File: config.mk
export PLATFORM = asap7
export DESIGN_NAME = ram_loader
export DESIGN_NICKNAME = d
export VERILOG_FILES = /design/src/rtl/ram_loader_pkg.sv /design/src/rtl/ram_loader_uart_rx.sv /design/src/rtl/ram_loader.sv
export VERILOG_INCLUDE_DIRS = /design/src /design/src/rtl
export SDC_FILE = /design/constraint.sdc
export NUM_CORES = 1
export LEC_CHECK = 0
export BUFFER_PORTS_ARGS = -buffer_cell BUFx4_ASAP7_75t_R
export CORE_AREA = 2 2 16 16.2
export CORNER = BC
export DETAILED_ROUTE_END_ITERATION = 8
export DIE_AREA = 0 0 18 18.2
export GPL_TIMING_DRIVEN = 0
export PLACE_DENSITY = 0.55
export SYNTH_ARGS = -nofsm -noshare
export SYNTH_HDL_FRONTEND = slang
export SYNTH_SLANG_ARGS = --single-unit
File: constraint.sdc
# times in ps, capacitances in fF
create_clock -name i_SYS_CLOCK -period 340 [get_ports i_SYS_CLOCK]
set_input_delay 34 -clock i_SYS_CLOCK [delete_from_list [all_inputs] [get_ports i_SYS_CLOCK]]
set_output_delay 34 -clock i_SYS_CLOCK [all_outputs]
set_load 2 [all_outputs]
File: src/rtl/LoaderDefs.v
// rtl/LoaderDefs.v - shared protocol constants for the program loader
`ifndef LOADER_DEFS_V
`define LOADER_DEFS_V

`define LD_HEADER        8'hA5

`define LD_ERR_FRAME     2'd0
`define LD_ERR_LENGTH    2'd1
`define LD_ERR_CHECKSUM  2'd2
`define LD_ERR_TIMEOUT   2'd3

`define LD_ST_IDLE       3'd0
`define LD_ST_LEN        3'd1
`define LD_ST_DATA       3'd2
`define LD_ST_CSUM       3'd3
`define LD_ST_RELEASE    3'd4

`endif

File: src/rtl/ram_loader_pkg.sv
// rtl/ram_loader_pkg.sv - types and helpers shared by the loader and its UART receiver
`include "LoaderDefs.v"

package ram_loader_pkg;

    localparam logic [7:0] HEADER_BYTE = `LD_HEADER;

    typedef enum logic [2:0] {
        ST_IDLE    = `LD_ST_IDLE,
        ST_LEN     = `LD_ST_LEN,
        ST_DATA    = `LD_ST_DATA,
        ST_CSUM    = `LD_ST_CSUM,
        ST_RELEASE = `LD_ST_RELEASE
    } ld_state_e;

    typedef enum logic [1:0] {
        ERR_FRAME    = `LD_ERR_FRAME,
        ERR_LENGTH   = `LD_ERR_LENGTH,
        ERR_CHECKSUM = `LD_ERR_CHECKSUM,
        ERR_TIMEOUT  = `LD_ERR_TIMEOUT
    } ld_err_e;

    typedef enum logic [1:0] {
        RX_IDLE,
        RX_START,
        RX_DATA,
        RX_STOP
    } rx_state_e;

    // An image must hold at least one byte and fit in RAM.
    function automatic logic len_ok(input logic [7:0] len, input int unsigned max_len);
        return (len != 8'd0) && (32'(len) <= max_len);
    endfunction

endpackage

File: src/rtl/ram_loader_uart_rx.sv
// rtl/ram_loader_uart_rx.sv - 8N1 UART receiver core: synchronizer, bit timer, shift register
module uart_rx_core
    import ram_loader_pkg::*;
#(
    parameter int CLKS_PER_BIT = 104
) (
    input  logic       clk_i,
    input  logic       rst_ni,
    input  logic       rx_i,
    output logic       byte_valid_o,
    output logic [7:0] rx_byte_o,
    output logic       frame_err_o,
    output logic       start_det_o
);

    localparam int CW = $clog2(CLKS_PER_BIT);
    localparam logic [CW-1:0] HALF_M1 = CW'(CLKS_PER_BIT / 2 - 1);
    localparam logic [CW-1:0] BIT_M1  = CW'(CLKS_PER_BIT - 1);

    rx_state_e     state_q;
    logic          rx_meta_q;
    logic          rx_sync_q;
    logic          rx_prev_q;
    logic [CW-1:0] cnt_q;
    logic [2:0]    bit_idx_q;
    logic [7:0]    shift_q;
    logic          valid_q;
    logic          ferr_q;
    logic          start_q;
    logic [7:0]    byte_q;

    // Synchronize the line, time each bit from the start edge and shift in LSB first.
    always_ff @(posedge clk_i or negedge rst_ni) begin
        if (!rst_ni) begin
            state_q   <= RX_IDLE;
            rx_meta_q <= 1'b1;
            rx_sync_q <= 1'b1;
            rx_prev_q <= 1'b1;
            cnt_q     <= '0;
            bit_idx_q <= 3'd0;
            shift_q   <= 8'd0;
            valid_q   <= 1'b0;
            ferr_q    <= 1'b0;
            start_q   <= 1'b0;
            byte_q    <= 8'd0;
        end else begin
            rx_meta_q <= rx_i;
            rx_sync_q <= rx_meta_q;
            rx_prev_q <= rx_sync_q;
            valid_q   <= 1'b0;
            ferr_q    <= 1'b0;
            start_q   <= 1'b0;
            case (state_q)
                RX_IDLE: begin
                    cnt_q <= '0;
                    if (rx_prev_q && !rx_sync_q) begin
                        state_q <= RX_START;
                        start_q <= 1'b1;
                    end
                end
                RX_START: begin
                    if (cnt_q == HALF_M1) begin
                        cnt_q <= '0;
                        // A line already back high at mid start bit was only a glitch.
                        if (!rx_sync_q) begin
                            state_q   <= RX_DATA;
                            bit_idx_q <= 3'd0;
                        end else begin
                            state_q <= RX_IDLE;
                        end
                    end else begin
                        cnt_q <= cnt_q + 1'b1;
                    end
                end
                RX_DATA: begin
                    if (cnt_q == BIT_M1) begin
                        cnt_q   <= '0;
                        shift_q <= {rx_sync_q, shift_q[7:1]};
                        if (bit_idx_q == 3'd7) begin
                            state_q <= RX_STOP;
                        end else begin
                            bit_idx_q <= bit_idx_q + 3'd1;
                        end
                    end else begin
                        cnt_q <= cnt_q + 1'b1;
                    end
                end
                RX_STOP: begin
                    if (cnt_q == BIT_M1) begin
                        cnt_q   <= '0;
                        state_q <= RX_IDLE;
                        if (rx_sync_q) begin
                            valid_q <= 1'b1;
                            byte_q  <= shift_q;
                        end else begin
                            ferr_q <= 1'b1;
                        end
                    end else begin
                        cnt_q <= cnt_q + 1'b1;
                    end
                end
                default: state_q <= RX_IDLE;
            endcase
        end
    end

    assign byte_valid_o = valid_q;
    assign rx_byte_o    = byte_q;
    assign frame_err_o  = ferr_q;
    assign start_det_o  = start_q;

endmodule

File: src/rtl/ram_loader.sv
// rtl/ram_loader.sv - UART program loader writing RAM and sequencing CPU clear (option: LOADER_TIMEOUT_EN)
module ram_loader
    import ram_loader_pkg::*;
#(
    parameter int DATA_WIDTH         = 8,
    parameter int RAM_LENGTH         = 16,
    parameter int CLKS_PER_BIT       = 104,
    parameter int CLEAR_PULSE_CYCLES = 4,
    parameter int TIMEOUT_CYCLES     = 1000000
) (
    input  logic                          i_SYS_CLOCK,
    input  logic                          i_CLEAR_n,
    input  logic                          i_RX,
    output logic                          o_WR_EN,
    output logic [$clog2(RAM_LENGTH)-1:0] o_WR_ADDR,
    output logic [DATA_WIDTH-1:0]         o_WR_DATA,
    output logic                          o_CPU_HOLD,
    output logic                          o_CPU_CLEAR_n,
    output logic                          o_BUSY,
    output logic                          o_DONE,
    output logic                          o_ERROR,
    output logic [1:0]                    o_ERR_CODE
);

    localparam int AW = $clog2(RAM_LENGTH);
    localparam int PW = $clog2(CLEAR_PULSE_CYCLES + 1);
    localparam logic [PW-1:0] PULSE_LAST = PW'(CLEAR_PULSE_CYCLES - 1);

    logic       rx_valid;
    logic [7:0] rx_byte;
    logic       rx_ferr;
    logic       rx_start;
    logic       timeout_hit;

    uart_rx_core #(
        .CLKS_PER_BIT (CLKS_PER_BIT)
    ) u_rx (
        .clk_i        (i_SYS_CLOCK),
        .rst_ni       (i_CLEAR_n),
        .rx_i         (i_RX),
        .byte_valid_o (rx_valid),
        .rx_byte_o    (rx_byte),
        .frame_err_o  (rx_ferr),
        .start_det_o  (rx_start)
    );

`ifdef LOADER_TIMEOUT_EN
    localparam int TW = $clog2(TIMEOUT_CYCLES + 1);
    localparam logic [TW-1:0] TO_LAST = TW'(TIMEOUT_CYCLES - 1);

    logic [TW-1:0] to_cnt_q;

    // Inter-byte watchdog: restarts on every start bit while a frame is open.
    always_ff @(posedge i_SYS_CLOCK or negedge i_CLEAR_n) begin
        if (!i_CLEAR_n) begin
            to_cnt_q <= '0;
        end else if (!o_BUSY || rx_start) begin
            to_cnt_q <= '0;
        end else if (to_cnt_q != TO_LAST) begin
            to_cnt_q <= to_cnt_q + 1'b1;
        end
    end

    assign timeout_hit = o_BUSY && (to_cnt_q == TO_LAST);
`else
    localparam int unused_timeout_cycles = TIMEOUT_CYCLES;
    logic unused_rx_start;
    assign unused_rx_start = rx_start;
    assign timeout_hit     = 1'b0;
`endif

    ld_state_e     state_q;
    logic [7:0]    len_q;
    logic [7:0]    cnt_q;
    logic [7:0]    csum_q;
    logic [PW-1:0] pulse_q;
    ld_err_e       err_code_q;

    // Protocol FSM: header, length, data writes, checksum and the release pulse.
    always_ff @(posedge i_SYS_CLOCK or negedge i_CLEAR_n) begin
        if (!i_CLEAR_n) begin
            state_q       <= ST_IDLE;
            len_q         <= 8'd0;
            cnt_q         <= 8'd0;
            csum_q        <= 8'd0;
            pulse_q       <= '0;
            o_WR_EN       <= 1'b0;
            o_WR_ADDR     <= '0;
            o_WR_DATA     <= '0;
            o_CPU_HOLD    <= 1'b0;
            o_CPU_CLEAR_n <= 1'b1;
            o_BUSY        <= 1'b0;
            o_DONE        <= 1'b0;
            o_ERROR       <= 1'b0;
            err_code_q    <= ERR_FRAME;
        end else begin
            o_WR_EN <= 1'b0;
            if (state_q != ST_IDLE && (rx_ferr || timeout_hit)) begin
                // Failure keeps the CPU held until a later load succeeds.
                state_q       <= ST_IDLE;
                o_BUSY        <= 1'b0;
                o_ERROR       <= 1'b1;
                o_CPU_CLEAR_n <= 1'b1;
                err_code_q    <= rx_ferr ? ERR_FRAME : ERR_TIMEOUT;
            end else begin
                case (state_q)
                    ST_IDLE: begin
                        if (rx_valid && rx_byte == HEADER_BYTE) begin
                            o_DONE     <= 1'b0;
                            o_ERROR    <= 1'b0;
                            err_code_q <= ERR_FRAME;
                            o_BUSY     <= 1'b1;
                            o_CPU_HOLD <= 1'b1;
                            cnt_q      <= 8'd0;
                            csum_q     <= 8'd0;
                            state_q    <= ST_LEN;
                        end
                    end
                    ST_LEN: begin
                        if (rx_valid) begin
                            if (len_ok(rx_byte, RAM_LENGTH)) begin
                                len_q   <= rx_byte;
                                state_q <= ST_DATA;
                            end else begin
                                state_q    <= ST_IDLE;
                                o_BUSY     <= 1'b0;
                                o_ERROR    <= 1'b1;
                                err_code_q <= ERR_LENGTH;
                            end
                        end
                    end
                    ST_DATA: begin
                        if (rx_valid) begin
                            o_WR_EN   <= 1'b1;
                            o_WR_ADDR <= cnt_q[AW-1:0];
                            o_WR_DATA <= rx_byte;
                            cnt_q     <= cnt_q + 8'd1;
                            csum_q    <= csum_q + rx_byte;
                            if ((cnt_q + 8'd1) == len_q) begin
                                state_q <= ST_CSUM;
                            end
                        end
                    end
                    ST_CSUM: begin
                        if (rx_valid) begin
                            if (rx_byte == csum_q) begin
                                state_q       <= ST_RELEASE;
                                o_CPU_CLEAR_n <= 1'b0;
                                pulse_q       <= '0;
                            end else begin
                                state_q    <= ST_IDLE;
                                o_BUSY     <= 1'b0;
                                o_ERROR    <= 1'b1;
                                err_code_q <= ERR_CHECKSUM;
                            end
                        end
                    end
                    ST_RELEASE: begin
                        if (pulse_q == PULSE_LAST) begin
                            o_CPU_CLEAR_n <= 1'b1;
                            o_CPU_HOLD    <= 1'b0;
                            o_BUSY        <= 1'b0;
                            o_DONE        <= 1'b1;
                            state_q       <= ST_IDLE;
                        end else begin
                            pulse_q <= pulse_q + 1'b1;
                        end
                    end
                    default: state_q <= ST_IDLE;
                endcase
            end
        end
    end

    assign o_ERR_CODE = err_code_q;

endmodule

==> results of run 1 <==
-- final timing paths --
path	end	slack (ps)
hold reg to reg	u_rx.rx_sync_q	31
hold / removal	cnt_q[6]	6
setup reg to reg	csum_q[6]	60
max in group asynchronous	u_rx.rx_meta_q	248
min in group i_SYS_CLOCK	u_rx.rx_meta_q	12
setup / recovery	csum_q[6]	60
-- per-stage QoR --
step	util, %	hold slack [ps]	cells	area, sq um
5_1_grt	39.8	8.47	677	77.8
3_5_place_dp	38.9	31.6	659	76.1
3_3_place_gp	38.9	31.4	659	76.1
2_1_floorplan	-	8.21	533	70.8
4_1_cts	39.8	9.03	677	77.8
6_report	39.8	5.53	677	77.8
-- per-layer routing --
layer | track usage (%) | wire [um] | vias to the layer above | share of wire, %
M2 | 10.4 | 492 | 2487 | 40
M5 | 1.52 | 26 | 0 | 2.1
M6 | 0 | 0 | 0 | 0
M3 | 9.87 | 644 | 133 | 53
M4 | 1.09 | 52 | 28 | 4.3
M1 | - | - | 1662 | -
M7 | 0 | 0 | - | 0
-- state kept, by name, indices dropped and copies added (netlist names), 2 cells and up --
name            cells
cnt_q               8
csum_q              8
len_q               8
o_ERR_CODE          2
o_WR_ADDR           4
o_WR_DATA           8
pulse_q             3
state_q             3
u_rx.bit_idx_q      3
u_rx.cnt_q          7
u_rx.rx_byte_o      8
u_rx.shift_q        8
u_rx.state_q        2
-- cells by family (layout without fill, tap and decap cells) --
kind of cell | after synthesis | after routing
other | 1 | 83
AOI/OAI and AO/OA | 117 | 117
buffers and inverters | 78 | 118
xor gates and xnor gates | 24 | 24
and+or+nand+nor | 144 | 144
DFF | 83 | 83
adders and majority gates | 4 | 4
-- area by class of cell --
class | instances | share of cell area [%]
Clock inverter | 4 | 0.394
Inverter | 52 | 3.00
Timing Repair Buffer | 24 | 3.07
Clock buffer | 12 | 1.59
Sequential cell | 83 | 40.4
Tie cell | 83 | 4.67
Multi-Input combinational cell | 289 | 40.1
Tap cell | 104 | 3.90
Buffer | 26 | 2.83
-- timing repair --
item	in CTS	in global routing
hold endpoints to repair	1	0
setup buffers	0	0
resized for setup	0	0
hold buffers	2	0
-- cells in the final DEF, fill, tap and decap left out, types with 3 or more instances in the layout --
| master | netlist | final |
|---|---|---|
| OA21x2 | 33 | 33 |
| AND4x1 | 6 | 6 |
| BUFx4 | 0 | 31 |
| AO221x1 | 3 | 3 |
| NOR2x1 | 12 | 12 |
| AND5x1 | 3 | 3 |
| XNOR2x2 | 14 | 14 |
| AO32x1 | 3 | 3 |
| DFFASRHQNx1 | 83 | 83 |
| AND3x1 | 16 | 16 |
| AO21x1 | 22 | 22 |
| BUFx2 | 21 | 25 |
| OA211x2 | 6 | 6 |
| OR5x1 | 6 | 6 |
| AND2x2 | 23 | 23 |
| INVx3 | 0 | 3 |
| OAI21x1 | 12 | 12 |
| TIEHIx1 | 1 | 83 |
| AOI22x1 | 5 | 5 |
| OR2x2 | 11 | 11 |
| INVx1 | 50 | 50 |
| NAND2x1 | 37 | 37 |
| BUFx3 | 3 | 3 |
| OR4x1 | 4 | 4 |
| XOR2x2 | 10 | 10 |
| OR3x1 | 20 | 20 |
| AOI21x1 | 25 | 25 |
| OAI22x1 | 3 | 3 |
-- report_power, final --
part,switching (mW),internal [mW],total [mW]
Clock,0.126,0.0902,0.216
Sequential,0.0128,0.223,0.236
Combinational,0.0514,0.0323,0.0838
Total,0.190,0.345,0.536
==> flow_summary.json, run 1 <==
{
  "grt_first_pass_wirelength_mm": 2.02,
  "timing.final.setup_violations": 0,
  "cap_violations": 0,
  "netlist.top_cell.by_area": "DFFASRHQNx1",
  "synthesized_area_fraction_occupied_by_ao_oa_aoi_and_oai_cells_pct": 19.5,
  "crit_cells": 11,
  "dp_hpwl_um": 892,
  "fin_crit_ps": 280,
  "fin_nets": 573,
  "final_total_pwr_uw": 536,
  "worst_path_dominant_cell_family": "adder cells",
  "cts_tree": "done",
  "drtIter0Drc": 96,
  "yosysUniqueCellTypes": 42,
  "pwr_density_cell_mw_per_mm2": 6890,
  "clock.fmax_mhz": 3570,
  "worst_setup_path_end_kind": "flop",
  "cts_buffers": 9,
  "ff_latch_area_sq_um": 31.5,
  "clk_transition_reported_paths_ps": 19,
  "crit_path_most_repeated_cell": "MAJx2",
  "worstPathCellList": "BUFx2, OR2x2, AO22x1, AND2x2, INVx1, FAx1, MAJx2, MAJx2, XNOR2x2, AO21x1, OA21x2",
  "viasPerCell": 6.37,
  "first_global_vias": 4037,
  "ys_top_cells_by_count": "DFFASRHQNx1, INVx1, NAND2x1, OA21x2, AOI21x1",
  "fillCellCount": 1016,
  "critPathLaunchType": "flop",
  "xor_xnor_cell_area_share_of_the_yosys_netlist_pct": 5.72,
  "worst_hold_path_type": "primary input to asynchronous set/reset pin",
  "outcome": "complete, no violations",
  "critPathBufInv": 2,
  "synth.top_cells.by_area": "DFFASRHQNx1, OA21x2, NAND2x1",
  "reg2regPathDepth": 11,
  "worst_ep_arrival_time_ps": 315,
  "clock_skew_ps": 3.34,
  "multi_input_area_sq_um": 31.2,
  "timing.max_slew.rel_slack_pct": 40.1,
  "dieArea_sq_um": 328,
  "grt-ovfl-total": 0,
  "clock_sink_count": 83,
  "io-pin-count": 23,
  "cts_root_buf": "BUFx4",
  "core_sq_um": 196,
  "vias": 4310,
  "die_y_um": 18.2,
  "diodes": 0,
  "clock_tree.buffer_depth": 2,
  "grt_setup_unrepaired": "false",
  "synth_most_common_cell": "DFFASRHQNx1",
  "drc": 0,
  "pin_count_of_the_biggest_net_entering_global_routing": 84,
  "syn_avg_cell_area_sq_um": 0.149,
  "vdd.ir_drop.worst_mv": 2.32,
  "post_route_cells_drive_above_1_share_pct": 30.2,
  "initial_utilization_pct": 34.4,
  "crit_required_ps": 375,
  "synthDominantCellAreaShare_pct": 46.8,
  "yosys_warn_count": 1,
  "numPortBuffers": 22,
  "crit_fanout": 8,
  "area_fraction_in_and_or_nand_and_nor_cells_after_synthesis_pct": 20.2,
  "synth-seq-area-share_pct": 46.8,
  "final_hold_viol_count": 0,
  "placement_rows": 52,
  "syn_to_final_growth_pct": 15.7,
  "leakage_nw": 41.0,
  "asyncSetResetFlopFracSynth_pct": 100,
  "insertion_delay_ps": 49,
  "synth_adder_area_share_pct": 0.997,
  "cpPeakStageDelay_ps": 50,
  "synth_comb_area_leader": "simple AND/OR/NAND/NOR gates",
  "pre_cts_ws_ps": 62.6,
  "timing_worst_slew_pin_value_ps": 192,
  "gr_util_all_layers_pct": 4.71,
  "wire_per_inst_um": 1.80,
  "die_width_um": 18,
  "drt-total-wl_mm": 1.22,
  "crit-reg2reg-launch": "u_rx.rx_byte_o[1]",
  "cp-startpoint": "u_rx.rx_byte_o[1]",
  "syn_std_cell_area_sq_um": 67.2,
  "synth_ff_type": "DFFASRHQNx1",
  "netlist_instances": 451,
  "htree_num_levels": 3,
  "period_share_pct": 82.3,
  "setup-tns-final_ps": 0,
  "synth-seq-cells": 83,
  "crit_slowest_cell": "DFFASRHQNx1",
  "fin_ws_ps": 60.0,
  "drt_first_pass_iters": 4,
  "ant_nets": 0,
  "drv_slew": 0,
  "type_of_the_worst_setup_path": "flop to flop",
  "gpl_wtd_cong": 0.531
}
No activity file was read; power rests on OpenSTA's default activity.
==> run 2: changes to the inputs <==
--- a/config.mk
+++ b/config.mk
@@ -6,13 +6,14 @@
 export SDC_FILE = /design/constraint.sdc
 export NUM_CORES = 1
 export LEC_CHECK = 0
+export ABC_AREA = 1
 export BUFFER_PORTS_ARGS = -buffer_cell BUFx4_ASAP7_75t_R
-export CORE_AREA = 2 2 16 16.2
+export CORE_AREA = 2 2 16.3 16.5
 export CORNER = BC
 export DETAILED_ROUTE_END_ITERATION = 8
-export DIE_AREA = 0 0 18 18.2
+export DIE_AREA = 0 0 18.3 18.5
 export GPL_TIMING_DRIVEN = 0
-export PLACE_DENSITY = 0.55
+export PLACE_DENSITY = 0.57
 export SYNTH_ARGS = -nofsm -noshare
 export SYNTH_HDL_FRONTEND = slang
 export SYNTH_SLANG_ARGS = --single-unit
==> constraint.sdc (replaced) <==
# times in ps, capacitances in fF
create_clock -name i_SYS_CLOCK -period 225 [get_ports i_SYS_CLOCK]
set_input_delay 22.5 -clock i_SYS_CLOCK [delete_from_list [all_inputs] [get_ports i_SYS_CLOCK]]
set_output_delay 22.5 -clock i_SYS_CLOCK [all_outputs]
set_load 2 [all_outputs]
==> run 2 against run 1 <==
  * The run now ends with negative hold slack unresolved
  * Global-route usage shrank 0.14 points
  * Synthesized area grew 3.8%
  * Critical path depth shrank 3
  * Clock-buffer cell count shrank 1
  * Setup slack lost 56 ps
  * Combinational power grew to 2.6 times the previous value
  * Via count grew 3.5%
  * Non-clock buffer count grew 13
  * Design area grew 6.5%
  * First-iteration DRC count grew 3.1%
  * Critical path type unchanged
  * Critical endpoint is now u_rx.state_q[0]
  * Highest routed layer unchanged
==> flow_summary.json, run 2 <==
{
  "synth.top_cells.by_area": "DFFASRHQNx1, NAND2x1, OAI21x1",
  "grt-ovfl-total": 0,
  "r2r_setup_slack_ps": 4,
  "post-place-cells": 705,
  "final_hold_viol_count": 6,
  "cap_violations": 0,
  "xor_xnor_cell_area_share_of_the_yosys_netlist_pct": 4.13,
  "timing_worst_slew_pin_value_ps": 183,
  "netlist.top_cell.by_area": "DFFASRHQNx1",
  "synthesized_area_fraction_occupied_by_ao_oa_aoi_and_oai_cells_pct": 18.1,
  "gr_util_all_layers_pct": 4.57,
  "wire_per_inst_um": 1.66,
  "grt_setup_unrepaired": "false",
  "yosys_warn_count": 1,
  "asyncSetResetFlopFracSynth_pct": 100,
  "first_global_vias": 4261,
  "synth_comb_area_leader": "simple AND/OR/NAND/NOR gates",
  "synth_most_common_cell": "DFFASRHQNx1",
  "stdcell_count": 747,
  "dp_hpwl_um": 928,
  "syn_std_cell_area_sq_um": 69.8,
  "drtIter0Drc": 99,
  "yosysUniqueCellTypes": 36,
  "netlist_instances": 495,
  "grt_first_pass_wirelength_mm": 2.05,
  "drc": 0,
  "cts_buffers": 9,
  "vias": 4460,
  "reg2regPathDepth": 8,
  "period_share_pct": 98.0,
  "m3RoutedLength_um": 672,
  "insertion_delay_ps": 50,
  "drt-m2-wl_um": 496,
  "leakage_nw": 44.7,
  "crit_fanout": 10,
  "cts_tree": "done",
  "post_route_cells_drive_above_1_share_pct": 22.5,
  "cts_root_buf": "BUFx4",
  "synthDominantCellAreaShare_pct": 45.1,
  "worst_reg2reg_path_endpoint": "u_rx.state_q[0]",
  "pre_cts_ws_ps": -8.87,
  "m4RoutedLength_um": 50,
  "clock_skew_ps": 4.13,
  "synth-seq-area-share_pct": 45.1,
  "fin_nets": 641,
  "most-common-layout-cells": "DFFASRHQNx1, TIEHIx1, INVx1",
  "io-pin-count": 23,
  "setup-tns-final_ps": 0,
  "clock.fmax_mhz": 4530,
  "die_y_um": 18.5,
  "ant_nets": 0,
  "critPathLaunchType": "flop",
  "syn_to_final_growth_pct": 18.7,
  "synth_adder_area_share_pct": 0.773,
  "fin_ws_ps": 4.42,
  "gpl_wtd_cong": 0.533,
  "drt_first_pass_iters": 4,
  "diodes": 0,
  "viasPerCell": 5.97,
  "outcome": "finished with violations",
  "pin_count_of_the_biggest_net_entering_global_routing": 84,
  "worst_ep_arrival_time_ps": 259,
  "vdd.ir_drop.worst_mv": 3.46,
  "drv_slew": 0,
  "timing.final.setup_violations": 0,
  "pwr_density_cell_mw_per_mm2": 11800,
  "hold_ws_ps": -2.52,
  "worst_setup_path_end_kind": "flop",
  "synth-seq-cells": 83,
  "fin_crit_ps": 221,
  "placement_rows": 53,
  "type_of_the_worst_setup_path": "flop to flop",
  "core_sq_um": 203,
  "place_area_sq_um": 78.8,
  "synth_ff_type": "DFFASRHQNx1",
  "clock_sink_count": 83,
  "worst_hold_path_type": "primary input to asynchronous set/reset pin",
  "numPortBuffers": 22,
  "clk_transition_reported_paths_ps": 21,
  "violated_checks": "negative hold slack",
  "crit_required_ps": 264,
  "ys_top_cells_by_count": "DFFASRHQNx1, INVx1, NAND2x1, OAI21x1",
  "clock_tree.buffer_depth": 2,
  "crit-reg2reg-launch": "u_rx.cnt_q[0]",
  "initial_utilization_pct": 34.4,
  "dieArea_sq_um": 339,
  "syn_avg_cell_area_sq_um": 0.141,
  "timing.max_slew.rel_slack_pct": 42.7,
  "drt-total-wl_mm": 1.24,
  "die_width_um": 18.3,
  "htree_num_levels": 3,
  "finish.instance_area_sq_um": 82.9,
  "area_fraction_in_and_or_nand_and_nor_cells_after_synthesis_pct": 24.0
}
run 2: area by class of cell:
cell class	count	area [sq um]
Sequential cell	83	31.5
Fill cell	1030	120
Tap cell	106	3.09
Clock inverter	5	0.423
Timing Repair Buffer	48	4.48
Multi-Input combinational cell	308	32.9
Buffer	15	1.57
Tie cell	83	3.63
Inverter	88	3.98
Clock buffer	11	1.33
run 2: how the worst max path moves through the flow:
stage / start / end / slack, ps / cells after the start
finish: u_rx.cnt_q[0] / u_rx.state_q[0] / 4 / 8
global route: u_rx.cnt_q[1] / u_rx.state_q[0] / 0.001 / 8
CTS: state_q[1] / cnt_q[1] / 2 / 9
detailed placement: u_rx.rx_byte_o[0] / csum_q[6] / -9 / 10
global placement: u_rx.rx_byte_o[0] / csum_q[6] / -8 / 10
floorplan: u_rx.rx_byte_o[0] / csum_q[6] / 4 / 10
run 2: through the flow:
step | total power [mW] | utilization, %
after floorplan | 0.593 | -
after global placement | 0.620 | 38.8
after detailed placement | 0.624 | 38.8
after CTS | 0.989 | 40.1
after global routing | 1.02 | 40.8
final | 0.979 | 40.8
run 2: timing repair:
item	4_1_cts	5_1_grt
pin swaps	1	4
setup endpoints to repair	13	18
resized for setup	2	1
hold endpoints to repair	1	0
hold buffers	3	0
setup buffers	7	16
run 2: worst max-delay path, cell delays in order, from the launching register on:
cell and delay (ps):
DFFASRHQNx1 55, NOR2x2 14, NAND2x2 11, OR5x1 40
INVx2 13, BUFx3 21, NAND2x1 13, NAND2x1 16
XOR2x2 26
run 2: power breakdown:
part / leakage [nW] / total, mW / switching (mW) / internal, mW
clock: 1.38 / 0.366 / 0.206 / 0.159
combinational: 34.9 / 0.222 / 0.136 / 0.0860
sequential: 8.38 / 0.391 / 0.0317 / 0.359
run 2: cells by family (layout without fill, tap and decap cells):
| logic type | Yosys count | in the layout |
|---|---|---|
| buffers and inverters | 103 | 167 |
| and+or+nand+nor | 172 | 172 |
| DFF | 83 | 83 |
| adders and majority gates | 3 | 3 |
| AOI/OAI and AO/OA | 115 | 115 |
| other | 1 | 83 |
| xor gates and xnor gates | 18 | 18 |
run 2: routing by layer:
metal | vias to the layer above | global-route usage, % | share of wire, %
M1 | 1774 | - | -
M2 | 2545 | 9.98 | 40
M3 | 115 | 9.78 | 54
M4 | 26 | 1.26 | 4.0
M5 | 0 | 1.08 | 1.8
M6 | 0 | 0 | 0
M7 | - | 0 | 0
==> run 3: changes to the inputs <==
--- a/config.mk
+++ b/config.mk
@@ -8,12 +8,12 @@
 export LEC_CHECK = 0
 export ABC_AREA = 1
 export BUFFER_PORTS_ARGS = -buffer_cell BUFx4_ASAP7_75t_R
-export CORE_AREA = 2 2 16.3 16.5
+export CORE_AREA = 2 2 13.3 13.5
 export CORNER = BC
 export DETAILED_ROUTE_END_ITERATION = 8
-export DIE_AREA = 0 0 18.3 18.5
+export DIE_AREA = 0 0 15.3 15.5
 export GPL_TIMING_DRIVEN = 0
-export PLACE_DENSITY = 0.57
+export PLACE_DENSITY = 0.81
 export SYNTH_ARGS = -nofsm -noshare
 export SYNTH_HDL_FRONTEND = slang
 export SYNTH_SLANG_ARGS = --single-unit
==> run 3 against run 2 <==
  * The flow now finishes without violations
  * Highest routed layer unchanged
  * Via count up 3.5%
  * Register-to-register slack about the same
  * Largest power group unchanged
  * Utilization increased by 24 points
  * Power grew 1.3%
  * Combinational power up 2%
  * Critical path depth grew 1
  * Maximum frequency up 0.52%
  * Wire length fell by 6.7%
  * Clock skew shrank 0.90 ps
  * First-iteration DRC count down 13%
==> flow_summary.json, run 3 (synthesis results as in run 2) <==
{
  "dieArea_sq_um": 237,
  "clock_sink_count": 83,
  "timing.final.setup_violations": 0,
  "drtIter0Drc": 86,
  "fin_ws_ps": 5.55,
  "gr_util_all_layers_pct": 6.09,
  "numPortBuffers": 22,
  "first_global_vias": 4226,
  "diodes": 0,
  "worst_path_dominant_cell_family": "simple AND/OR/NAND/NOR gates",
  "clock.fmax_mhz": 4560,
  "final_hold_viol_count": 0,
  "multi_input_area_sq_um": 32.9,
  "crit_slowest_cell": "DFFASRHQNx1",
  "m4RoutedLength_um": 85,
  "syn_to_final_growth_pct": 17.8,
  "grtUsagem3_pct": 12.9,
  "fin_crit_ps": 219,
  "global_route.peak_usage_layer": "M2",
  "crit_required_ps": 260,
  "wire_per_inst_um": 1.60,
  "die_width_um": 15.3,
  "post_route_cells_drive_above_1_share_pct": 22.2,
  "worst_reg2reg_path_endpoint": "pulse_q[1]",
  "stdcell_count": 723,
  "timing_worst_slew_pin_value_ps": 204,
  "grt_first_pass_wirelength_mm": 1.91,
  "r2r_setup_slack_ps": 6,
  "drt_first_pass_iters": 4,
  "leakage_nw": 44.7,
  "dp_hpwl_um": 872,
  "io-pin-count": 23,
  "m4_usage_pct": 1.68,
  "initial_utilization_pct": 54.8,
  "clock_tree.buffer_depth": 2,
  "htree_num_levels": 3,
  "grt-ovfl-total": 0,
  "ff_latch_area_sq_um": 31.5,
  "placement_rows": 42,
  "critPathLaunchType": "flop",
  "clk_transition_reported_paths_ps": 19,
  "period_share_pct": 97.5,
  "place_area_sq_um": 78.1,
  "m3RoutedLength_um": 625,
  "cts_buffers": 9,
  "core_sq_um": 127,
  "clock_skew_ps": 3.23,
  "reg2regPathDepth": 9,
  "gpl_wtd_cong": 0.567,
  "timing.max_slew.rel_slack_pct": 36.2,
  "crit_fanout": 5,
  "fin_nets": 639,
  "fillCellCount": 695,
  "cts_root_buf": "BUFx4",
  "drt-total-wl_mm": 1.16,
  "pwr_density_cell_mw_per_mm2": 12100,
  "viasPerCell": 6.38,
  "insertion_delay_ps": 49,
  "outcome": "complete, no violations",
  "cap_violations": 0,
  "worstPathCellList": "INVx1, AND3x1, AND2x2, NAND3x1, NAND2x1, AND3x1, BUFx6f, NAND2x1, NAND2x1",
  "drc": 0,
  "worst_hold_path_type": "primary input to asynchronous set/reset pin",
  "crit-reg2reg-launch": "state_q[1]",
  "worst_setup_path_end_kind": "flop",
  "global_route.usage.m2_pct": 13.0,
  "crit_path_most_repeated_cell": "NAND2x1",
  "pre_cts_ws_ps": -7.20,
  "post-route-util_pct": 64.6,
  "type_of_the_worst_setup_path": "flop to flop",
  "crit_cells": 9,
  "cpPeakStageDelay_ps": 56,
  "drv_slew": 0,
  "die_y_um": 15.5,
  "most-common-layout-cells": "DFFASRHQNx1, TIEHIx1, INVx1",
  "final_total_pwr_uw": 992,
  "ant_nets": 0,
  "vias": 4616,
  "drt-m2-wl_um": 422,
  "pin_count_of_the_biggest_net_entering_global_routing": 84,
  "vdd.ir_drop.worst_mv": 6.55,
  "worst_ep_arrival_time_ps": 255,
  "critPathBufInv": 2,
  "finish.instance_area_sq_um": 82.3,
  "post-place-cells": 683,
  "cts_tree": "done"
}
==> run 3: cell type report <==
class                           count  area share (%)
Tie cell                           83            4.41
Timing Repair Buffer               46            5.28
Multi-Input combinational cell    308            40.0
Sequential cell                    83            38.2
Buffer                             15            1.99
Clock inverter                      3           0.284
Clock buffer                       13            1.97
Tap cell                           84            2.98
Inverter                           88            4.84
==> run 3: repair_timing <==
| item | 4_1_cts | 5_1_grt |
|---|---|---|
| pin swaps | 2 | 10 |
| hold buffers | 3 | 1 |
| resized for setup | 0 | 5 |
| endpoints found under the hold margin | 1 | 19 |
| setup endpoints to repair | 9 | 25 |
| setup buffers | 4 | 16 |
==> run 3: per-layer routing <==
layer	part of all wire [%]	vias up
M1	-	1770
M2	36	2602
M3	54	216
M4	7.3	28
M5	2.2	0
M6	0	0
M7	0	-
==> run 3: power breakdown <==
group          internal, mW  switching [mW]
sequential            0.360          0.0329
clock                 0.182           0.191
combinational        0.0885           0.138
total                 0.630           0.361
==> run 3: worst max path at each step <==
stage                            startpoint         end  slack, ps
final                            state_q[1]  pulse_q[1]          6
after global routing             state_q[1]  pulse_q[1]       -0.4
after CTS                        state_q[0]    cnt_q[3]       0.06
after detailed placement  u_rx.rx_byte_o[0]   csum_q[6]         -7
after global placement    u_rx.rx_byte_o[0]   csum_q[6]         -6
after floorplan           u_rx.rx_byte_o[0]   csum_q[6]          4
==> run 3: stage by stage <==
stage | hold WS, ps | setup TNS (ps)
3_5_place_dp | 28.8 | -7.20
5_1_grt | 7.76 | -0.431
6_report | 3.31 | 0
2_1_floorplan | -3.29 | 0
3_3_place_gp | 28.8 | -6.40
4_1_cts | 1.76 | 0
